File: src/rtl/branch_predictor.sv
// Tagged direction/target predictor: one-cycle fetch lookup, decode-side training,
// bimodal or gshare indexing, and a sweep sequencer that clears the table after reset/clear.
module branch_predictor #(
  parameter int ENTRIES = 64,
  parameter int CNT_W   = 2,
  parameter int TAG_W   = 8,
  parameter int MODE    = 0,
  parameter int HIST_W  = 6
) (
  input  logic        clk,
  input  logic        resetn,
  input  logic        f_valid,
  input  logic [31:0] f_pc,
  input  logic        d_stall,
  input  logic        bp_clear,
  input  logic        upd_valid,
  input  logic [31:0] upd_pc,
  input  logic        upd_taken,
  input  logic [31:0] upd_target,
  output logic        pred_hit,
  output logic        pred_taken,
  output logic [31:0] pred_target,
  output logic        init_busy
);
  localparam int IDX_W = $clog2(ENTRIES);
  localparam logic [CNT_W-1:0] CNT_MAX  = {CNT_W{1'b1}};
  localparam logic [CNT_W-1:0] CNT_WEAK = CNT_W'(1 << (CNT_W - 1));
  localparam logic [IDX_W-1:0] PTR_LAST = IDX_W'(ENTRIES - 1);

  typedef enum logic {S_INIT, S_RUN} state_e;

  state_e            state_q, state_d;
  logic [IDX_W-1:0]  ptr_q, ptr_d;
  logic [HIST_W-1:0] ghr_q, ghr_d;
  logic              init_busy_q, init_busy_d;
  logic              pred_hit_q, pred_hit_d;
  logic              pred_taken_q, pred_taken_d;
  logic [31:0]       pred_target_q, pred_target_d;

  logic             valid_mem [ENTRIES];
  logic [TAG_W-1:0] tag_mem   [ENTRIES];
  logic [CNT_W-1:0] cnt_mem   [ENTRIES];
  logic [31:0]      tgt_mem   [ENTRIES];

  logic [IDX_W-1:0] ghr_idx, f_idx, u_idx, wr_idx;
  logic [TAG_W-1:0] f_tag, u_tag, wr_tag;
  logic [CNT_W-1:0] u_cnt, wr_cnt;
  logic [31:0]      wr_target;
  logic             f_hit, u_hit, upd_accept, wr_en, wr_valid;
  logic             unused_pc_bits;

  assign ghr_idx = (MODE == 1) ? IDX_W'(ghr_q) : '0;
  assign f_idx   = f_pc[IDX_W+1:2] ^ ghr_idx;
  assign u_idx   = upd_pc[IDX_W+1:2] ^ ghr_idx;
  assign f_tag   = f_pc[IDX_W+TAG_W+1:IDX_W+2];
  assign u_tag   = upd_pc[IDX_W+TAG_W+1:IDX_W+2];
  assign unused_pc_bits = ^{f_pc, upd_pc};

  assign upd_accept = (state_q == S_RUN) && !bp_clear && upd_valid;

  // Lookup reads the table combinationally before this edge's write lands,
  // which gives read-before-write on a same-index collision.
  always_comb begin
    f_hit         = valid_mem[f_idx] && (tag_mem[f_idx] == f_tag);
    pred_hit_d    = pred_hit_q;
    pred_taken_d  = pred_taken_q;
    pred_target_d = pred_target_q;
    if (state_q == S_INIT || bp_clear) begin
      pred_hit_d    = 1'b0;
      pred_taken_d  = 1'b0;
      pred_target_d = '0;
    end else if (!d_stall) begin
      pred_hit_d    = f_valid && f_hit;
      pred_taken_d  = f_valid && f_hit && cnt_mem[f_idx][CNT_W-1];
      pred_target_d = (f_valid && f_hit) ? tgt_mem[f_idx] : '0;
    end
  end

  always_comb begin
    u_hit     = valid_mem[u_idx] && (tag_mem[u_idx] == u_tag);
    u_cnt     = cnt_mem[u_idx];
    wr_en     = 1'b0;
    wr_idx    = u_idx;
    wr_valid  = 1'b1;
    wr_tag    = u_tag;
    wr_cnt    = CNT_WEAK;
    wr_target = upd_target;
    if (state_q == S_INIT) begin
      wr_en     = !bp_clear;
      wr_idx    = ptr_q;
      wr_valid  = 1'b0;
      wr_tag    = '0;
      wr_cnt    = '0;
      wr_target = '0;
    end else if (upd_accept) begin
      if (u_hit) begin
        wr_en     = 1'b1;
        wr_target = upd_taken ? upd_target : tgt_mem[u_idx];
        if (upd_taken) begin
          wr_cnt = (u_cnt == CNT_MAX) ? u_cnt : u_cnt + CNT_W'(1);
        end else begin
          wr_cnt = (u_cnt == '0) ? u_cnt : u_cnt - CNT_W'(1);
        end
      end else if (upd_taken) begin
        wr_en = 1'b1;
      end
    end
  end

  always_comb begin
    state_d = state_q;
    ptr_d   = ptr_q;
    ghr_d   = ghr_q;
    if (bp_clear) begin
      state_d = S_INIT;
      ptr_d   = '0;
      ghr_d   = '0;
    end else if (state_q == S_INIT) begin
      ptr_d = ptr_q + IDX_W'(1);
      if (ptr_q == PTR_LAST) state_d = S_RUN;
    end else if (upd_accept) begin
      ghr_d = HIST_W'({ghr_q, upd_taken});
    end
    init_busy_d = (state_d == S_INIT);
  end

  always_ff @(posedge clk or negedge resetn) begin
    if (!resetn) begin
      state_q       <= S_INIT;
      ptr_q         <= '0;
      ghr_q         <= '0;
      init_busy_q   <= 1'b1;
      pred_hit_q    <= 1'b0;
      pred_taken_q  <= 1'b0;
      pred_target_q <= '0;
    end else begin
      state_q       <= state_d;
      ptr_q         <= ptr_d;
      ghr_q         <= ghr_d;
      init_busy_q   <= init_busy_d;
      pred_hit_q    <= pred_hit_d;
      pred_taken_q  <= pred_taken_d;
      pred_target_q <= pred_target_d;
    end
  end

  // Table contents are not reset; the sweep clears them before any use.
  always_ff @(posedge clk) begin
    if (wr_en) begin
      valid_mem[wr_idx] <= wr_valid;
      tag_mem[wr_idx]   <= wr_tag;
      cnt_mem[wr_idx]   <= wr_cnt;
      tgt_mem[wr_idx]   <= wr_target;
    end
  end

  assign pred_hit    = pred_hit_q;
  assign pred_taken  = pred_taken_q;
  assign pred_target = pred_target_q;
  assign init_busy   = init_busy_q;
endmodule

File: config.mk
export PLATFORM = asap7
export DESIGN_NAME = branch_predictor
export DESIGN_NICKNAME = d
export VERILOG_FILES = /design/src/rtl/branch_predictor.sv
export SDC_FILE = /design/constraint.sdc
export NUM_CORES = 2
export LEC_CHECK = 0
export BUFFER_PORTS_ARGS = -buffer_cell BUFx2_ASAP7_75t_R
export CAP_MARGIN = 5
export CORE_MARGIN = 1
export CORE_UTILIZATION = 64
export CORNER = TC
export DETAILED_ROUTE_END_ITERATION = 6
export GPL_ROUTABILITY_DRIVEN = 0
export PLACE_DENSITY = 0.91
export SLEW_MARGIN = 40
export SYNTH_ARGS = -nofsm -noshare
export SYNTH_HDL_FRONTEND = slang
export SYNTH_SLANG_ARGS = --single-unit
File: constraint.sdc
# times in ps, capacitances in fF
create_clock -name clk -period 770 [get_ports clk]
set_clock_uncertainty 15 [all_clocks]
set_input_delay 77 -clock clk [delete_from_list [all_inputs] [get_ports clk]]
set_output_delay 77 -clock clk [all_outputs]
set_load 2 [all_outputs]
Word level (Yosys, flattened, before mapping)
Memory sizes are Yosys's and may differ from the RTL's.
Index checks and enable logic that the tools add are counted.
- memories: 4
- input port bits: 103
- flip-flop bits (word level): 42
- output and inout bits: 35
- bits in writable memories: 2752
- word-level logic and storage cells: 61
- memory list (name ; words ; width ; rd ports ; clocked after memory_dff ; write ports ; line ; text):
    tgt_mem ; 64 ; 32 ; 2 ; 0 ; 1 ; 43 ; logic [31:0] tgt_mem [ENTRIES];
    tag_mem ; 64 ; 8 ; 2 ; 0 ; 1 ; 41 ; logic [TAG_W-1:0] tag_mem [ENTRIES];
    cnt_mem ; 64 ; 2 ; 2 ; 0 ; 1 ; 42 ; logic [CNT_W-1:0] cnt_mem [ENTRIES];
    valid_mem ; 64 ; 1 ; 2 ; 0 ; 1 ; 40 ; logic valid_mem [ENTRIES];
- add/sub/neg operators: 3
- bitwise gates (word level): 2
- equal/unequal tests: 6
- mux-type cells: 31
- reduce and logical (&&, ||, !) cells: 9
- operators by type and width (operator ; number):
    32-bit two-way mux ; 7
    6-bit two-way mux ; 3
    8-bit equality test ; 2
    1-bit two-way mux ; 14
    2-bit two-way mux ; 6
    8-bit two-way mux ; 1
    6-bit by 1-bit adder with 6-bit output (second input constant) ; 1
    6-bit equality test (second input constant) ; 1
    1-bit logical AND ; 6
    2-bit by 1-bit adder with 2-bit output (second input constant) ; 1
    2-bit equality test (second input constant) ; 1
    2-bit zero test ; 1
    2-bit by 1-bit inequality test with 1-bit output (second input constant) ; 1
    2-bit inequality test (second input constant) ; 1
    1-bit inverter ; 2
    2-bit by 1-bit subtractor with 2-bit output (second input constant) ; 1
    1-bit zero test ; 1
    1-bit logical OR ; 1

Depth between registers and ports, before layout
An unclocked memory read counts as a cell.
- depth in word-level cells: 8
- mapped depth: 20
- depth with buffers taken out: 11

Worst setup path before layout
No wires, ideal clock.
- path type: input port to flip-flop
- start: input port upd_pc[2]
- end: memory cnt_mem[7][0]
- path buffers: 7
- cell stages on the path: 18
- required time: 733.6 ps
- setup time: 21.4 ps
- path slack: 183.0 ps
- data arrival time: 550.7 ps
- path through: BUFx6f > BUFx6f > BUFx3 > BUFx3 > BUFx3 > NAND2x1 > OA211x2 > OA21x2 > OR3x1 > OA211x2 > OR3x1 > OA21x2 > MAJx2 > OR4x1 > BUFx3 > BUFx2 > OR3x1 > OAI21x1
- word-level cells in the longest chain between the ends: 8
- elaborated cells on any way between the ends: 21
- classes of those cells: 2 x add/sub; 2 x eq/ne; 12 x mux; 2 x reduce/logical; 3 x memory
- ends and longest elaborated chain (element ; line ; text):
    from (decl) ; 17 ; input logic [31:0] upd_pc,
    memory read 64 x 8 bit ; n/a ;
    8-bit equality test ; 80 ; u_hit = valid_mem[u_idx] && (tag_mem[u_idx] == u_tag);
    1-bit logical AND ; 80 ;
    1-bit two-way mux ; 96 ; if (u_hit) begin
    1-bit two-way mux ; 95 ; end else if (upd_accept) begin
    1-bit two-way mux ; 88 ; if (state_q == S_INIT) begin
    1-bit two-way mux ; 149 ; if (wr_en) begin
    1-bit two-way mux (implied by the code) ; 152 ; cnt_mem[wr_idx] <= wr_cnt;
    to (decl) ; 42 ;
Parallel ways exist; a longest one is shown, timed or not.

Worst setup path after layout
- start: input port upd_pc[2]
- end: memory tgt_mem[26][5]
- word-level cells in the longest chain between the ends: 8
- elaborated cells on any way between the ends: 15
- classes of those cells: 1 x eq/ne; 10 x mux; 1 x reduce/logical; 3 x memory
- ends and longest elaborated chain (element ; line ; text):
    memory read 64 x 8 bit ; n/a ;
    8-bit equality test ; 80 ;
    1-bit logical AND ; 80 ;
    1-bit two-way mux ; 96 ;
    1-bit two-way mux ; 95 ;
    1-bit two-way mux ; 88 ;
    1-bit two-way mux ; 149 ;
    1-bit two-way mux (implied by the code) ; 153 ; tgt_mem[wr_idx] <= wr_target;
    to (decl) ; 43 ;
Parallel ways exist; a longest one is shown, timed or not.

==> results.sh <==
export IMPL_cts_tree="done"
export IMPL_final_cell_count_no_fill=20840
export IMPL_yosys_area_top_type_share_pct=32.33
export IMPL_synthFlopType="DFFHQNx1"
export IMPL_ys_ff_latch=2794
export IMPL_drc=0
export IMPL_dieArea_sq_um=4131
export IMPL_clk_pin_slew_worst_paths_ps=24
export IMPL_chipWidth_um=64.27
export IMPL_die_height_um=64.27
export IMPL_final_layout_size_suffix_gt1_share_pct=32.38
export IMPL_cts_root_buf="BUFx16f"
export IMPL_wire_per_inst_um=3.641
export IMPL_fin_setup_tns_ps=0
export IMPL_max_stage_delay_ps=65
export IMPL_seq_area_frac_synth_pct=32.97
export IMPL_peakVddDrop_uv=2420
export IMPL_crit_chain="BUFx8 -> BUFx24 -> BUFx24 -> BUFx10 -> BUFx24 -> OR2x2 -> OA211x2 -> OA211x2 -> OR3x1 -> AND3x1 -> AOI21x1 -> AND4x1 -> OA21x2 -> BUFx3 -> AO21x1"
export IMPL_finalWorstPathRequiredPeriod_ps=690.9
export IMPL_dr_total_vias=206700
export IMPL_crit_type="primary input to flop"
export IMPL_netlist_area_sq_um=2482
export IMPL_dp_slack_ps=1.055
export IMPL_synth_top_cell_by_area="DFFHQNx1"
export IMPL_rsz0062_at_grt="false"
export IMPL_syn_inst=21260
export IMPL_worstHoldPathType="primary input to flop"
export IMPL_maxCapViolCount=0
export IMPL_dp_cells=20500
export IMPL_synth_area_leaders="DFFHQNx1, AO21x1, OA21x2, OA211x2, NAND2x1"
export IMPL_fillers=17750
export IMPL_cts_buffer_depth=4
export IMPL_grtUsageTotal_pct=20.93
export IMPL_layout_commonest_cell="AO21x1"
export IMPL_crit_path_max_fanout=83
export IMPL_num_rows=230
export IMPL_antenna_left=0
export IMPL_max_slew_margin_rel_pct=18.62
export IMPL_io_pins=138
export IMPL_multi_input_area_sq_um=1402
export IMPL_finalHoldViolations=0
export IMPL_first_iter_violations=6728
export IMPL_dp_hpwl_um=46410
export IMPL_drv_slew=0
export IMPL_critPathLaunchType="primary input"
export IMPL_htreeDepth=4
export IMPL_area_delta_synth_final_pct=1.938
export IMPL_setup_violations=0
export IMPL_n_antenna_cell=0
export IMPL_initial_core_util_pct=64.25
export IMPL_pwr_density_cell_nw_per_um2=4047
export IMPL_register_area_sq_um=818.4
export IMPL_ys_async_sr_fraction_pct=1.503
export IMPL_yosysWarnings=1
export IMPL_cp_arrival_ps=782
export IMPL_grt_first_pass_wirelength_um=107000
export IMPL_coreArea_sq_um=3863
export IMPL_port_buffers=101
export IMPL_setup_ws_ps=79.08
export IMPL_crit_slowest_cell="BUFx10"
export IMPL_critPathBufInv=6
export IMPL_cts_buffers=153
export IMPL_cts_resized=0
export IMPL_power_mw=10.24
export IMPL_clk_latency_ps=132
export IMPL_hold_slack_ps=24.27
export IMPL_wl_um=75880
export IMPL_synth_area_per_cell_sq_um=0.1168
export IMPL_leakagePower_nw=2554
export IMPL_grt_overflow=0
export IMPL_synth_distinct_cells=47
export IMPL_grt_pass1_vias=177400
export IMPL_drt_pass1_iter_count=6
export IMPL_cts_sinks=2794
export IMPL_grt_max_degree=145
export IMPL_vias_per_cell=9.917
export IMPL_cp_required_ps=861
export IMPL_worst_pin_slew_ps=260.4
export IMPL_cp_end_kind="flop"
export IMPL_critPathTopFamily="buffers and inverters"
export IMPL_nets=20140
export IMPL_max_freq_mhz=1447
export IMPL_final_cell_mix="AO21x1, DFFHQNx1, OA21x2, NAND2x1, OA211x2"
export IMPL_cpMostUsedCell="BUFx24"
export IMPL_status="complete, no violations"
export IMPL_fin_crit_sh_pct=89.73
==> layout make-up <==
class | instances | share of cell area [%]
sequential | 2794 | 32.35
multi-input combinational | 14220 | 55.40
clock buffer | 239 | 3.148
tie | 42 | 0.07261
tap | 692 | 0.7975
inverter | 1915 | 3.336
timing repair buffer | 909 | 4.747
clock inverter | 33 | 0.1556
==> layer usage <==
metal / track usage (%) / wire (um) / up-vias
M5: 7.043 / 4224 / 207
M3: 40.92 / 34730 / 25640
M6: 0.2590 / 240 / 29
M7: 0.2382 / 109 / -
M4: 9.432 / 18440 / 3040
M1: - / - / 70670
M2: 45.23 / 18150 / 107100
==> tightest hold or removal path, cell delays in order <==
cell and delay (ps):
BUFx2 19, NAND2x1 13, BUFx3 37, OR3x1 28, OAI21x1 7
==> kinds of logic (layout without fill, tap and decap cells) <==
family / after synthesis / in the layout / share of synthesized area, %
other cells: 1 / 42 / 0.001762
simple gates: 4641 / 4641 / 16.50
compound gates: 9564 / 9564 / 39.89
xor+xnor: 10 / 10 / 0.06462
buf+inv: 4245 / 3096 / 10.56
fa+ha+maj: 2 / 2 / 0.01057
flops: 2794 / 2794 / 32.97
==> cells in the mapped netlist, types with 2 or more instances <==
| cell | instances |
|---|---|
| OAI21x1 | 674 |
| AO32x1 | 7 |
| NOR2x1 | 115 |
| OR3x1 | 973 |
| NAND3x1 | 4 |
| AND2x2 | 719 |
| AOI211x1 | 25 |
| NOR2x2 | 20 |
| INVx1 | 1913 |
| AND5x1 | 10 |
| BUFx3 | 250 |
| OR4x1 | 35 |
| AO33x2 | 8 |
| DFFASRHQNx1 | 42 |
| AOI221x1 | 3 |
| MAJx2 | 2 |
| BUFx2 | 2033 |
| BUFx6f | 27 |
| BUFx4f | 6 |
| XNOR2x2 | 9 |
| BUFx12f | 13 |
| AOI21x1 | 995 |
| OA31x2 | 3 |
| OR5x1 | 5 |
| DFFHQNx1 | 2752 |
| AOI22x1 | 2 |
| AO221x1 | 80 |
| OR2x2 | 133 |
| AO22x1 | 36 |
| OA211x2 | 2019 |
| AND4x1 | 48 |
| AO21x1 | 3297 |
| OA33x2 | 4 |
| AND3x1 | 460 |
| NAND2x1 | 2114 |
| OA21x2 | 2403 |
| NOR3x1 | 3 |
| OAI22x1 | 6 |
==> state kept, by name, indices dropped and copies added (netlist names) <==
| name | flops |
|---|---|
| init_busy | 1 |
| tag_mem | 512 |
| tgt_mem | 2048 |
| pred_hit | 1 |
| pred_target | 32 |
| valid_mem | 64 |
| cnt_mem | 128 |
| pred_taken | 1 |
| ptr_q | 6 |
| state_q | 1 |
==> stage by stage <==
stage / area, sq um / utilization [%]
2_1_floorplan: 2484 / -
3_3_place_gp: 2420 / 62.64
3_5_place_dp: 2426 / 62.79
4_1_cts: 2510 / 64.98
5_1_grt: 2530 / 65.49
6_report: 2530 / 65.49
==> final timing paths <==
check                          startpoint  slack, ps               to  depth (start not counted)
setup reg to reg           tag_mem[23][0]        130    valid_mem[33]                         14
min in group asynchronous          resetn         32         ptr_q[4]                          7
hold / removal                  upd_pc[9]         24    tag_mem[7][1]                          5
hold reg to reg            cnt_mem[43][0]         36   cnt_mem[43][0]                          1
setup / recovery                upd_pc[2]         79   tgt_mem[26][5]                         15
max in group asynchronous          resetn        638  pred_target[18]                          8
==> report_power, final <==
group / switching (mW) / leakage (nW) / internal [mW]
combinational: 0.877 / 1820 / 0.787
sequential: 0.135 / 602 / 4.52
clock: 1.61 / 131 / 2.31
total: 2.62 / 2550 / 7.62
==> repair_timing <==
action,CTS,global route
setup buffers,0,0
hold buffers,15,0
hold endpoints to repair,69,0
No activity file was read; power rests on OpenSTA's default activity.
